==> src/rtl/freq_counter_multi.sv <==
// -----------------------------------------------------------------------------
// freq_counter_multi
//
// Multi-channel frequency counter. It counts rising edges on NUM_CH slow
// asynchronous inputs over a gate window of gate_cycles_i clk cycles. Each
// input goes through a SYNC_STAGES-flop synchroniser and a registered
// rising-edge detector. A start request seeds the window. One-shot mode
// returns to IDLE after one window. Continuous mode reloads the window with no
// gap and no lost edges. Each result is latched into count_o/overflow_o and
// announced with a one-cycle done_o pulse.
//
// Optional feature: define FREQCNT_MINMAX_EN to add per-channel running
// minimum/maximum of the latched counts (min_o/max_o, cleared by minmax_clr_i).
//
// Ports:
//   clk               system clock
//   reset_n           asynchronous active-low reset
//   sig_i             NUM_CH asynchronous signals to measure
//   gate_cycles_i     window length in clk cycles, sampled on accepted start
//   mode_continuous_i 1 = back-to-back windows, 0 = one-shot (sampled on start)
//   start_i           start request, level-sampled in IDLE
//   stop_i            abort request (wins over start_i)
//   busy_o            window in progress
//   done_o            one-cycle pulse when count_o/overflow_o update
//   count_o           latched counts, channel n at [n*CNT_WIDTH +: CNT_WIDTH]
//   overflow_o        latched per-channel saturation flag
//   cfg_err_o         sticky: start attempted with gate_cycles_i == 0
//   minmax_clr_i      (FREQCNT_MINMAX_EN) reset min_o to all-ones, max_o to 0
//   min_o, max_o      (FREQCNT_MINMAX_EN) running min/max of latched counts
// -----------------------------------------------------------------------------
module freq_counter_multi #(
    parameter int NUM_CH      = 2,
    parameter int CNT_WIDTH   = 32,
    parameter int GATE_WIDTH  = 26,
    parameter int SYNC_STAGES = 2
) (
    input  logic                        clk,
    input  logic                        reset_n,
    input  logic [NUM_CH-1:0]           sig_i,
    input  logic [GATE_WIDTH-1:0]       gate_cycles_i,
    input  logic                        mode_continuous_i,
    input  logic                        start_i,
    input  logic                        stop_i,
    output logic                        busy_o,
    output logic                        done_o,
    output logic [NUM_CH*CNT_WIDTH-1:0] count_o,
    output logic [NUM_CH-1:0]           overflow_o,
    output logic                        cfg_err_o
`ifdef FREQCNT_MINMAX_EN
    ,
    input  logic                        minmax_clr_i,
    output logic [NUM_CH*CNT_WIDTH-1:0] min_o,
    output logic [NUM_CH*CNT_WIDTH-1:0] max_o
`endif
);

    typedef enum logic {IDLE = 1'b0, COUNT = 1'b1} state_e;
    typedef logic [NUM_CH-1:0][CNT_WIDTH-1:0] cnt_vec_t;

    localparam logic [CNT_WIDTH-1:0]  CNT_MAX  = '1;
    localparam logic [GATE_WIDTH-1:0] GATE_ONE = GATE_WIDTH'(1);

    state_e                              state_q, state_d;
    logic [SYNC_STAGES-1:0][NUM_CH-1:0]  sync_q, sync_d;
    logic [NUM_CH-1:0]                   prev_q, prev_d;
    logic [NUM_CH-1:0]                   edge_q, edge_d;
    logic [GATE_WIDTH-1:0]               timer_q, timer_d;
    logic [GATE_WIDTH-1:0]               gate_q, gate_d;
    logic                                cont_q, cont_d;
    cnt_vec_t                            cnt_q, cnt_d;
    logic [NUM_CH-1:0]                   win_ovf_q, win_ovf_d;
    cnt_vec_t                            count_q, count_d;
    logic [NUM_CH-1:0]                   overflow_q, overflow_d;
    logic                                done_q, done_d;
    logic                                cfg_err_q, cfg_err_d;

    cnt_vec_t                            sum_cnt;   // counter + this cycle's edge, saturating
    logic [NUM_CH-1:0]                   sum_ovf;   // window flag including this cycle
    logic                                win_end;   // terminal cycle: results latch now

    // Synchroniser shifts toward the MSB; the edge detector is registered, so
    // a pin transition is seen by the counters SYNC_STAGES+1 cycles later.
    always_comb begin
        sync_d = {sync_q[SYNC_STAGES-2:0], sig_i};
        prev_d = sync_q[SYNC_STAGES-1];
        edge_d = sync_q[SYNC_STAGES-1] & ~prev_q;
    end

    always_comb begin
        // NOTE: every variable gets a default first so no path through the
        // case/if tree leaves one unassigned, which would infer a latch.
        state_d    = state_q;
        timer_d    = timer_q;
        gate_d     = gate_q;
        cont_d     = cont_q;
        cnt_d      = cnt_q;
        win_ovf_d  = win_ovf_q;
        count_d    = count_q;
        overflow_d = overflow_q;
        done_d     = 1'b0;
        cfg_err_d  = cfg_err_q;
        win_end    = 1'b0;
        sum_cnt    = cnt_q;
        sum_ovf    = win_ovf_q;

        for (int ch = 0; ch < NUM_CH; ch++) begin
            if (edge_q[ch]) begin
                if (cnt_q[ch] == CNT_MAX) sum_ovf[ch] = 1'b1;
                else                      sum_cnt[ch] = cnt_q[ch] + 1'b1;
            end
        end

        case (state_q)
            IDLE: begin
                if (start_i && !stop_i) begin
                    if (gate_cycles_i == '0) begin
                        cfg_err_d = 1'b1;
                    end else begin
                        timer_d   = gate_cycles_i;
                        gate_d    = gate_cycles_i;
                        cont_d    = mode_continuous_i;
                        cnt_d     = '0;
                        win_ovf_d = '0;
                        cfg_err_d = 1'b0;
                        state_d   = COUNT;
                    end
                end
            end
            COUNT: begin
                cnt_d     = sum_cnt;
                win_ovf_d = sum_ovf;
                timer_d   = timer_q - GATE_ONE;
                if (timer_q == GATE_ONE) begin
                    win_end    = 1'b1;
                    count_d    = sum_cnt;
                    overflow_d = sum_ovf;
                    done_d     = 1'b1;
                    // Reload in the terminal cycle so the next window starts
                    // on the very next cycle with no gap.
                    if (cont_q && !stop_i) begin
                        cnt_d     = '0;
                        win_ovf_d = '0;
                        timer_d   = gate_q;
                    end else begin
                        state_d   = IDLE;
                    end
                end else if (stop_i) begin
                    state_d = IDLE;
                end
            end
            default: state_d = IDLE;
        endcase
    end

    // NOTE: sequential state uses non-blocking assignments so every flop
    // samples the pre-edge values regardless of statement order.
    always_ff @(posedge clk or negedge reset_n) begin
        if (!reset_n) begin
            state_q    <= IDLE;
            sync_q     <= '0;
            prev_q     <= '0;
            edge_q     <= '0;
            timer_q    <= '0;
            gate_q     <= '0;
            cont_q     <= 1'b0;
            cnt_q      <= '0;
            win_ovf_q  <= '0;
            count_q    <= '0;
            overflow_q <= '0;
            done_q     <= 1'b0;
            cfg_err_q  <= 1'b0;
        end else begin
            state_q    <= state_d;
            sync_q     <= sync_d;
            prev_q     <= prev_d;
            edge_q     <= edge_d;
            timer_q    <= timer_d;
            gate_q     <= gate_d;
            cont_q     <= cont_d;
            cnt_q      <= cnt_d;
            win_ovf_q  <= win_ovf_d;
            count_q    <= count_d;
            overflow_q <= overflow_d;
            done_q     <= done_d;
            cfg_err_q  <= cfg_err_d;
        end
    end

    assign busy_o     = (state_q == COUNT);
    assign done_o     = done_q;
    assign count_o    = count_q;
    assign overflow_o = overflow_q;
    assign cfg_err_o  = cfg_err_q;

`ifdef FREQCNT_MINMAX_EN
    cnt_vec_t min_q, min_d, max_q, max_d;

    // Clear is applied first, then a coincident latched sample folds in.
    always_comb begin
        min_d = min_q;
        max_d = max_q;
        for (int ch = 0; ch < NUM_CH; ch++) begin
            if (minmax_clr_i) begin
                min_d[ch] = CNT_MAX;
                max_d[ch] = '0;
            end
            if (win_end) begin
                if (sum_cnt[ch] < min_d[ch]) min_d[ch] = sum_cnt[ch];
                if (sum_cnt[ch] > max_d[ch]) max_d[ch] = sum_cnt[ch];
            end
        end
    end

    always_ff @(posedge clk or negedge reset_n) begin
        if (!reset_n) begin
            min_q <= '1;
            max_q <= '0;
        end else begin
            min_q <= min_d;
            max_q <= max_d;
        end
    end

    assign min_o = min_q;
    assign max_o = max_q;
`endif

endmodule

==> config.mk <==
export PLATFORM = asap7
export DESIGN_NAME = freq_counter_multi
export DESIGN_NICKNAME = d
export VERILOG_FILES = /design/src/rtl/freq_counter_multi.sv
export SDC_FILE = /design/constraint.sdc
export NUM_CORES = 1
export LEC_CHECK = 0
export ABC_AREA = 0
export ABC_CLOCK_PERIOD_IN_PS = 1220
export BUFFER_PORTS_ARGS = -buffer_cell BUFx2_ASAP7_75t_R
export CORE_MARGIN = 1
export CORE_UTILIZATION = 50
export CORNER = WC
export DETAILED_ROUTE_END_ITERATION = 10
export HOLD_SLACK_MARGIN = 2.0
export PLACE_DENSITY = 0.8
export SYNTH_ARGS = -nofsm -noshare
export SYNTH_HDL_FRONTEND = slang
export SYNTH_SLANG_ARGS = --single-unit
==> constraint.sdc <==
# times in ps, capacitances in fF
create_clock -name clk -period 1220 [get_ports clk]
set_input_delay 366 -clock clk [delete_from_list [all_inputs] [get_ports clk]]
set_output_delay 366 -clock clk [all_outputs]
set_load 3 [all_outputs]
==> results of run 1 <==
==> critical path: stages <==
cell and delay (ps):
BUFx2 27, OR4x1 66, OR4x1 75, OA21x2 66, NOR2x1 101, BUFx5 114
AO21x1 46, OA21x2 34
==> kinds of logic after synthesis <==
logic type                Yosys count  synth area share (%)
AOI/OAI and AO/OA                 341                  23.2
buffers and inverters             213                  7.34
DFF                               196                  45.8
xor gates and xnor gates           38                  3.76
other                               1                0.0269
and+or+nand+nor                   344                  19.9
==> through the flow <==
step / power (W) / util (%)
CTS: 0.000320 / 57.0
floorplan: 0.000193 / -
finish: 0.000320 / 57.0
detailed placement: 0.000203 / 55.3
global placement: 0.000202 / 55.3
global route: 0.000330 / 57.0
==> how the worst max path moves through the flow <==
stage / from / cells past startpoint / end
6_report: gate_cycles_i[12] / 8 / cnt_q[23]
5_1_grt: gate_cycles_i[25] / 8 / cnt_q[28]
4_1_cts: gate_cycles_i[25] / 8 / cnt_q[24]
3_5_place_dp: gate_cycles_i[25] / 8 / cnt_q[28]
3_3_place_gp: gate_cycles_i[12] / 8 / cnt_q[24]
2_1_floorplan: gate_cycles_i[25] / 9 / cnt_q[19]
==> routing by layer <==
| layer | track usage [%] | part of all wire, % | up-vias |
|---|---|---|---|
| M2 | 25.3 | 36 | 6409 |
| M1 | - | - | 4219 |
| M3 | 19.8 | 49 | 884 |
| M5 | 2.16 | 2.1 | 2 |
| M6 | 0 | 0.090 | 0 |
| M7 | 0 | 0 | - |
| M4 | 2.25 | 13 | 82 |
==> registers in the layout (all words and copies together), names as in the netlist <==
name and flops:
timer_q 26, busy_o 1, prev_d 2, edge_q 2
cont_q 1, cfg_err_o 1, done_o 1, count_o 64
overflow_o 2, cnt_q 64, prev_q 2, gate_q 26
win_ovf_q 2, sync_d 2
==> power breakdown <==
group          total (W)  switching, W  leakage [nW]  internal [W]
Clock           0.000118     0.0000549           106     0.0000631
Combinational  0.0000663     0.0000341          1400     0.0000308
Sequential      0.000135     0.0000179           395      0.000117
==> cell type report <==
class,count,area (sq um),area share [%]
clock inverters,8,0.758,0.415
multi-input cells,723,76.1,41.7
inverters,134,5.88,3.22
clock buffers,23,4.53,2.48
tie cells,196,8.57,4.69
repair buffers,115,8.65,4.73
well taps,132,3.85,2.11
flip-flops and latches,196,74.3,40.7
==> synth_stat cells (2+ instances only) <==
| cell type | count |
|---|---|
| AOI221x1 | 2 |
| AND2x2 | 65 |
| INVx1 | 134 |
| XOR2x2 | 18 |
| AND5x1 | 7 |
| BUFx6f | 3 |
| OAI22x1 | 17 |
| AO32x1 | 16 |
| XNOR2x2 | 19 |
| DFFASRHQNx1 | 196 |
| AOI21x1 | 35 |
| NAND2x1 | 47 |
| AND3x1 | 28 |
| AND4x1 | 10 |
| OR4x1 | 33 |
| NOR3x1 | 8 |
| AO31x2 | 2 |
| AO21x1 | 118 |
| NOR2x1 | 41 |
| AOI211x1 | 8 |
| AO221x1 | 5 |
| NAND3x1 | 2 |
| AO22x1 | 9 |
| OA211x2 | 21 |
| OA21x2 | 51 |
| BUFx3 | 5 |
| OR4x2 | 5 |
| OA22x2 | 2 |
| AO222x2 | 2 |
| BUFx2 | 71 |
| OR2x2 | 24 |
| OR3x1 | 55 |
| OR5x1 | 17 |
| AOI22x1 | 3 |
| OAI21x1 | 48 |
==> impl_metrics.json, run 1 <==
{
  "status": "finished, final reports clean",
  "wl_m4_microns": 424,
  "cts_inserted_buffers": 17,
  "synth.top_cell.area_share_pct": 45.8,
  "cts_num_sinks": 196,
  "diodes": 0,
  "routedLengthm2_mm": 1.21,
  "clk_pin_slew_ps": 26,
  "die_y_microns": 20.0,
  "critPathKind": "in -> reg",
  "nets": 1416,
  "synthTopCellsByArea": "DFFASRHQNx1 46%, AO21x1 6.4%, INVx1 3.6%",
  "worstMarginPinSlew_ps": 231,
  "via_per_inst": 7.59,
  "cts_setup_buffers": 0,
  "drt_pass1_iterations": 3,
  "cts.htree.levels": 4,
  "syn-cell-area_sq_um": 162,
  "ios": 102,
  "clock_path_buffers": 2,
  "clk_latency_ps": 130,
  "fin_ws_ps": 405,
  "peakVddDrop_mv": 0.839,
  "cts_tree": "built",
  "post_cts_resized": 0,
  "synth_area_per_cell_sq_um": 0.143,
  "num_rows": 66,
  "final_cells": 1527,
  "start_util_pct": 50.7,
  "min_from": "prev_d[1]",
  "ys_ff_latch": 196,
  "arrival_ps": 904,
  "drt_iter0_drc": 319,
  "fin_crit_sh_pct": 66.8,
  "ys.flop_type": "DFFASRHQNx1",
  "max_slew_margin_pct": 27.8,
  "grt-ovfl-total": 0,
  "drt-total-wl_mm": 3.34,
  "clockRootBuffer": "BUFx4",
  "required_ps": 1309,
  "yosysTopAreaCell": "DFFASRHQNx1",
  "drive_above_1_share_pct": 25.8,
  "whs_endpoint": "prev_q[1]",
  "grt_max_degree": 83,
  "worstSetupEndpointType": "flip-flop",
  "r2r_slack_ps": 505,
  "cp-start-kind": "input pin",
  "grt_usage_pct": 10.1,
  "ctsHoldBuffers": 0,
  "p_per_area_mw_per_mm2": 1750,
  "dpl_worst_slack_ps": 285,
  "rsz0062_at_grt": "false",
  "fin_crit_ps": 815,
  "synth_warnings": 1,
  "syn2layout_area_growth_pct": 12.5,
  "place_congestion": 0.569,
  "grt_pass1_wl_mm": 5.35,
  "drcViolationCount": 0,
  "most-common-layout-cells": "196 x DFFASRHQNx1, 196 x TIEHIx1, 133 x INVx1",
  "finClkSkew_ps": 9.69,
  "worstPathMaxFanout": 36,
  "r2r-end": "cnt_q[54]",
  "drt-wirelength-per-cell_microns": 2.18,
  "io_buffers": 101,
  "core_sq_um": 320,
  "design_area_sq_um": 183,
  "first_global_vias": 10506,
  "hpwl_mm": 2.33,
  "synth_cell_type_count": 41,
  "holdPathStages": 1,
  "die_w_microns": 20.0,
  "r2r-start": "timer_q[22]",
  "netlist_instances": 1133,
  "cap_violations": 0,
  "postPlaceCellArea_sq_um": 177,
  "dieArea_sq_um": 401,
  "yosysSeqAreaShare_pct": 45.8,
  "fin_setup_tns_ps": 0,
  "ant_nets": 0,
  "p_leak_nw": 1900,
  "synthArstFlopShare_pct": 100,
  "fillCellCount": 1670,
  "vias": 11596,
  "hold_slack_ps": 65.5,
  "rr_worst_depth": 7,
  "dp.cells": 1496,
  "hp-class": "reg -> reg",
  "slew_violations": 0,
  "final-setup-viol-count": 0,
  "fmax_mhz": 1230,
  "finalHoldViolCount": 0,
  "dr_wl_m3_mm": 1.63
}
(Power assumes the default switching activity.)
==> run 2: changes to the inputs <==
ABC_CLOCK_PERIOD_IN_PS = 780   (was 1220)
clock period = 780 ps   (was 1220 ps; I/O delays follow)
==> impl_metrics.json, run 2 (synthesized netlist as in run 1, its figures left out) <==
{
  "status": "finished, final reports clean",
  "r2r_slack_ps": 133,
  "nets": 1429,
  "crit_family": "buffers and inverters",
  "slowest_delay_ps": 159,
  "fillCellCount": 1698,
  "rsz0062_at_grt": "false",
  "cts_setup_buffers": 0,
  "wl_m4_microns": 421,
  "multi_input_area_sq_um": 76.1,
  "regArea_sq_um": 74.3,
  "cts_tree": "built",
  "rr_worst_depth": 7,
  "io_buffers": 101,
  "worstMarginPinSlew_ps": 261,
  "dpl_worst_slack_ps": 55.9,
  "crit_buf_inv": 3,
  "most-common-layout-cells": "196 x DFFASRHQNx1, 196 x TIEHIx1, 133 x INVx1",
  "p_per_area_mw_per_mm2": 2700,
  "first_global_vias": 10369,
  "hpwl_mm": 2.38,
  "worstSetupEndpointType": "output port",
  "cts.htree.levels": 4,
  "whs_endpoint": "prev_d[0]",
  "place_congestion": 0.581,
  "grt_max_degree": 85,
  "num_rows": 66,
  "total_power_w": 0.000500,
  "highest_layer": "M5",
  "required_ps": 546,
  "p_leak_nw": 1920,
  "diodes": 0,
  "cap_violations": 0,
  "slew_violations": 0,
  "dr_wl_m3_mm": 1.62,
  "vias": 11813,
  "fin_setup_tns_ps": 0,
  "grt-ovfl-total": 0,
  "dieArea_sq_um": 401,
  "syn2layout_area_growth_pct": 14.1,
  "fin_ws_ps": 45.0,
  "grt_pass1_wl_mm": 5.36,
  "r2r-start": "cnt_q[57]",
  "start_util_pct": 50.7,
  "hp-class": "reg -> reg",
  "fin_crit_ps": 735,
  "ant_nets": 0,
  "die_y_microns": 20.0,
  "clock_path_buffers": 2,
  "fin_util_pct": 57.8,
  "peakVddDrop_mv": 1.75,
  "fin_crit_sh_pct": 94.2,
  "cp-start-kind": "flip-flop",
  "cts_inserted_buffers": 17,
  "cpMaxStageDelayCell": "DFFASRHQNx1",
  "fmax_mhz": 1360,
  "final-setup-viol-count": 0,
  "ios": 102,
  "routedLengthm2_mm": 1.26,
  "holdPathStages": 1,
  "arrival_ps": 501,
  "drt-wirelength-per-cell_microns": 2.20,
  "post_cts_resized": 0,
  "drt_iter0_drc": 319,
  "crit_chain": "INVx2 > BUFx6f > BUFx2",
  "drt_pass1_iterations": 4,
  "finalHoldViolCount": 0,
  "drcViolationCount": 0,
  "r2r-end": "cnt_q[43]",
  "worstPathMaxFanout": 30,
  "via_per_inst": 7.67,
  "die_w_microns": 20.0,
  "critPathKind": "reg -> out",
  "drt-total-wl_mm": 3.38,
  "cts_num_sinks": 196,
  "grt_usage_pct": 10.2,
  "max_slew_margin_pct": 18.5,
  "clk_pin_slew_ps": 29,
  "drive_above_1_share_pct": 26.5,
  "core_sq_um": 320,
  "min_from": "sync_d[2]",
  "clk_latency_ps": 132,
  "finClkSkew_ps": 12.3,
  "ctsHoldBuffers": 0,
  "clockRootBuffer": "BUFx4"
}
[run 2: per-stage QoR]
step / cells / instance area, sq um / hold WS (ps)
final: 1541 / 185 / 68.4
after global routing: 1541 / 185 / 70.6
after CTS: 1541 / 185 / 67.9
after detailed placement: 1509 / 179 / 68.6
after global placement: 1509 / 179 / 68.6
after floorplan: 1328 / 171 / 67.2
[run 2: worst max path at each step]
stage | cells after the start | to | slack (ps) | startpoint
after floorplan | 9 | cnt_q[19] | 100 | gate_cycles_i[25]
after global placement | 8 | cnt_q[35] | 57 | gate_cycles_i[12]
after CTS | 3 | busy_o | 50 | busy_o
after detailed placement | 8 | cnt_q[35] | 56 | gate_cycles_i[12]
after global routing | 3 | busy_o | 27 | busy_o
final | 3 | busy_o | 45 | busy_o
[run 2: layer usage]
layer	up-vias	GRT usage, %
M1	4246	-
M2	6582	26.1
M3	904	19.5
M4	81	2.30
M5	0	2.15
M6	0	0
M7	-	0
[run 2: layout make-up]
type | instances | share of cell area (%)
clock buffer | 19 | 1.97
sequential | 196 | 40.1
clock inverter | 13 | 1.50
timing repair buffer | 128 | 5.44
tie | 196 | 4.63
tap | 132 | 2.08
multi-input combinational | 723 | 41.1
inverter | 134 | 3.17
[run 2: power by group]
| part | internal (W) | switching, W | total (W) |
|---|---|---|---|
| combinational | 0.0000497 | 0.0000539 | 0.000105 |
| sequential | 0.000183 | 0.0000282 | 0.000211 |
| clock | 0.0000865 | 0.0000978 | 0.000184 |
[run 2: worst register-to-register path: stages (launching register included)]
cell and delay [ps]:
DFFASRHQNx1 128, OR4x1 86, NOR2x1 50, AND4x1 123, BUFx3 75, OR4x1 67
OR3x1 47, AO32x1 39
==> run 3: changes to the inputs <==
ABC_AREA = 1   (was 0)
==> impl_metrics.json, run 3 <==
{
  "status": "finished, final reports clean",
  "core_sq_um": 349,
  "synth_most_common_cell": "NAND2x1",
  "switching_share_pct": 37.0,
  "cts_tree": "built",
  "syn-cell-area_sq_um": 177,
  "worstPathMaxFanout": 13,
  "arrival_ps": 729,
  "place_congestion": 0.575,
  "netlist_instances": 1312,
  "fmax_mhz": 1570,
  "cap_violations": 0,
  "finalHoldViolCount": 0,
  "cts.htree.levels": 4,
  "hpwl_mm": 2.54,
  "yosysTopAreaCell": "DFFASRHQNx1",
  "peakVddDrop_mv": 1.24,
  "synth_commonest_cells": "227 x NAND2x1, 202 x INVx1, 196 x DFFASRHQNx1, 189 x OAI21x1, 134 x NOR2x1",
  "comb_power_share_pct": 22.6,
  "clockRootBuffer": "BUFx4",
  "worstSetupEndpointType": "flip-flop",
  "p_sw_w": 0.000177,
  "cpMaxStageDelayCell": "DFFASRHQNx1",
  "drcViolationCount": 0,
  "grt_busiest_layer": "M2",
  "holdPathStages": 1,
  "yosysSeqAreaShare_pct": 42.0,
  "fillCellCount": 1834,
  "critPathKind": "reg -> reg",
  "required_ps": 871,
  "post_cts_resized": 0,
  "m4_usage_pct": 2.55,
  "diodes": 0,
  "grt.m2_usage_pct": 22.6,
  "drt_pass1_iterations": 5,
  "p_per_area_mw_per_mm2": 2390,
  "grt-ovfl-total": 0,
  "most-common-layout-cells": "227 x NAND2x1, 202 x INVx1, 196 x DFFASRHQNx1, 196 x TIEHIx1, 189 x OAI21x1",
  "syn2layout_area_growth_pct": 13.5,
  "clk_pin_slew_ps": 30,
  "r2r_slack_ps": 142,
  "synth.top_cell.area_share_pct": 42.0,
  "synthTopCellsByArea": "DFFASRHQNx1 42%, OAI21x1 12%, NAND2x1 11%",
  "grt_usage_pct": 9.85,
  "fin_crit_sh_pct": 81.8,
  "rsz0062_at_grt": "false",
  "die_w_microns": 20.8,
  "ant_nets": 0,
  "fin_setup_tns_ps": 0,
  "cts_num_sinks": 196,
  "nets": 1635,
  "slowest_delay_ps": 124,
  "ctsHoldBuffers": 0,
  "synthArstFlopShare_pct": 100,
  "via_per_inst": 6.81,
  "synth_cell_type_count": 34,
  "worstMarginPinSlew_ps": 241,
  "crit_chain": "NOR2x2 > NAND2x2 > NOR2x2 > NAND2x2 > NOR2x2 > AOI21x1 > BUFx2 > NAND2x1 > XOR2x2 > OAI21x1",
  "grt_max_degree": 77,
  "die_y_microns": 20.8,
  "dieArea_sq_um": 433,
  "r2r-end": "cnt_q[24]",
  "ys_ff_latch": 196,
  "drt-wirelength-per-cell_microns": 1.96,
  "clk_latency_ps": 132,
  "seq_power_share_pct": 39.9,
  "cts_setup_buffers": 0,
  "hold_slack_ps": 67.5,
  "cp-start-kind": "flip-flop",
  "drt_iter0_drc": 193,
  "num_rows": 69,
  "start_util_pct": 50.7,
  "whs_endpoint": "prev_d[1]",
  "cpMostUsedCell": "NOR2x2",
  "first_global_vias": 11199,
  "layout_commonest_cell": "NAND2x1",
  "final-setup-viol-count": 0,
  "ys.flop_type": "DFFASRHQNx1",
  "power.internal_w": 0.000300,
  "finClkSkew_ps": 9.68,
  "slew_violations": 0,
  "grt_pass1_wl_mm": 5.53,
  "clock_path_buffers": 2,
  "use_m3_pct": 20.6,
  "min_from": "sync_d[3]",
  "fin_crit_ps": 638,
  "io_buffers": 101,
  "r2r-start": "cnt_q[2]",
  "ios": 102,
  "p_leak_nw": 2040,
  "clkPwrFrac_pct": 37.5,
  "cts_inserted_buffers": 17,
  "rr_worst_depth": 10,
  "drt-total-wl_mm": 3.43,
  "max_slew_margin_pct": 24.7,
  "synth_warnings": 1,
  "hp-class": "reg -> reg",
  "synth_area_per_cell_sq_um": 0.135,
  "drive_above_1_share_pct": 18.6,
  "vias": 11940
}
==> run 3: cell types whose count changed in the layout (fill, tap and decap cells not counted), moves of 30 or more <==
| cell | before | now |
|---|---|---|
| INVx1 | 133 | 202 |
| OR3x1 | 55 | 10 |
| OA21x2 | 51 | 21 |
| NOR2x1 | 41 | 134 |
| NAND2x1 | 47 | 227 |
| AO21x1 | 118 | 39 |
| OAI21x1 | 48 | 189 |
==> run 3: worst max path at each step <==
stage                            startpoint          end  slack (ps)  cells past startpoint
after floorplan            gate_cycles_i[3]   gate_q[12]         168                      8
after global placement    gate_cycles_i[11]  timer_q[12]         123                     10
after detailed placement  gate_cycles_i[11]    cnt_q[62]         113                     10
after CTS                          cnt_q[2]    cnt_q[24]         139                     10
after global routing               cnt_q[2]    cnt_q[24]         116                     10
final                              cnt_q[2]    cnt_q[24]         142                     10
==> run 3: layout make-up <==
| type | count | area (sq um) | share of cell area [%] |
|---|---|---|---|
| multi-input cells | 862 | 89.6 | 44.6 |
| clock inverters | 12 | 1.36 | 0.675 |
| flip-flops and latches | 196 | 74.3 | 37.0 |
| repair buffers | 122 | 9.81 | 4.89 |
| tie cells | 196 | 8.57 | 4.27 |
| clock buffers | 20 | 3.92 | 1.95 |
| well taps | 138 | 4.02 | 2.00 |
| inverters | 207 | 9.26 | 4.61 |
==> run 3: power by group through the flow <==
| stage | clock network (W) | registers [W] | logic, W |
|---|---|---|---|
| final | 0.000180 | 0.000191 | 0.000109 |
| after global routing | 0.000188 | 0.000192 | 0.000114 |
| after global placement | 0 | 0.000195 | 0.000106 |
| after floorplan | 0 | 0.000191 | 0.0000920 |
| after detailed placement | 0 | 0.000195 | 0.000108 |
| after CTS | 0.000181 | 0.000191 | 0.000108 |
==> run 3: cell families after synthesis <==
kind of cell,after synthesis,share of synthesized area (%)
AO/OA/AOI/OAI,300,19.3
AND/OR/NAND/NOR,526,28.1
other,1,0.0247
flip-flops,196,42.0
XOR/XNOR,36,3.27
buffers and inverters,253,7.36
==> run 3: layer usage <==
metal	wire length, microns	share of wire, %	vias up
M7	0	0	-
M6	0	0	0
M5	90	2.6	0
M4	349	10	88
M3	1760	51	673
M2	1230	36	6686
M1	-	-	4493
==> run 3: per-stage QoR <==
| stage | util, % | setup WS [ps] | cells | power (W) | area [sq um] |
|---|---|---|---|---|---|
| 2_1_floorplan | - | 168 | 1507 | 0.000283 | 186 |
| 3_3_place_gp | 56.0 | 123 | 1721 | 0.000301 | 196 |
| 3_5_place_dp | 56.0 | 113 | 1721 | 0.000303 | 196 |
| 4_1_cts | 57.5 | 139 | 1753 | 0.000480 | 201 |
| 5_1_grt | 57.5 | 116 | 1753 | 0.000495 | 201 |
| 6_report | 57.5 | 142 | 1753 | 0.000480 | 201 |
==> run 3: worst max-delay path: cells and delay by family, from the launching register on <==
family                    cells  cell delay [ps]
xor gates and xnor gates      1               48
buffers and inverters         1               81
AOI/OAI and AO/OA             2              135
DFF                           1              124
and+or+nand+nor               6              206
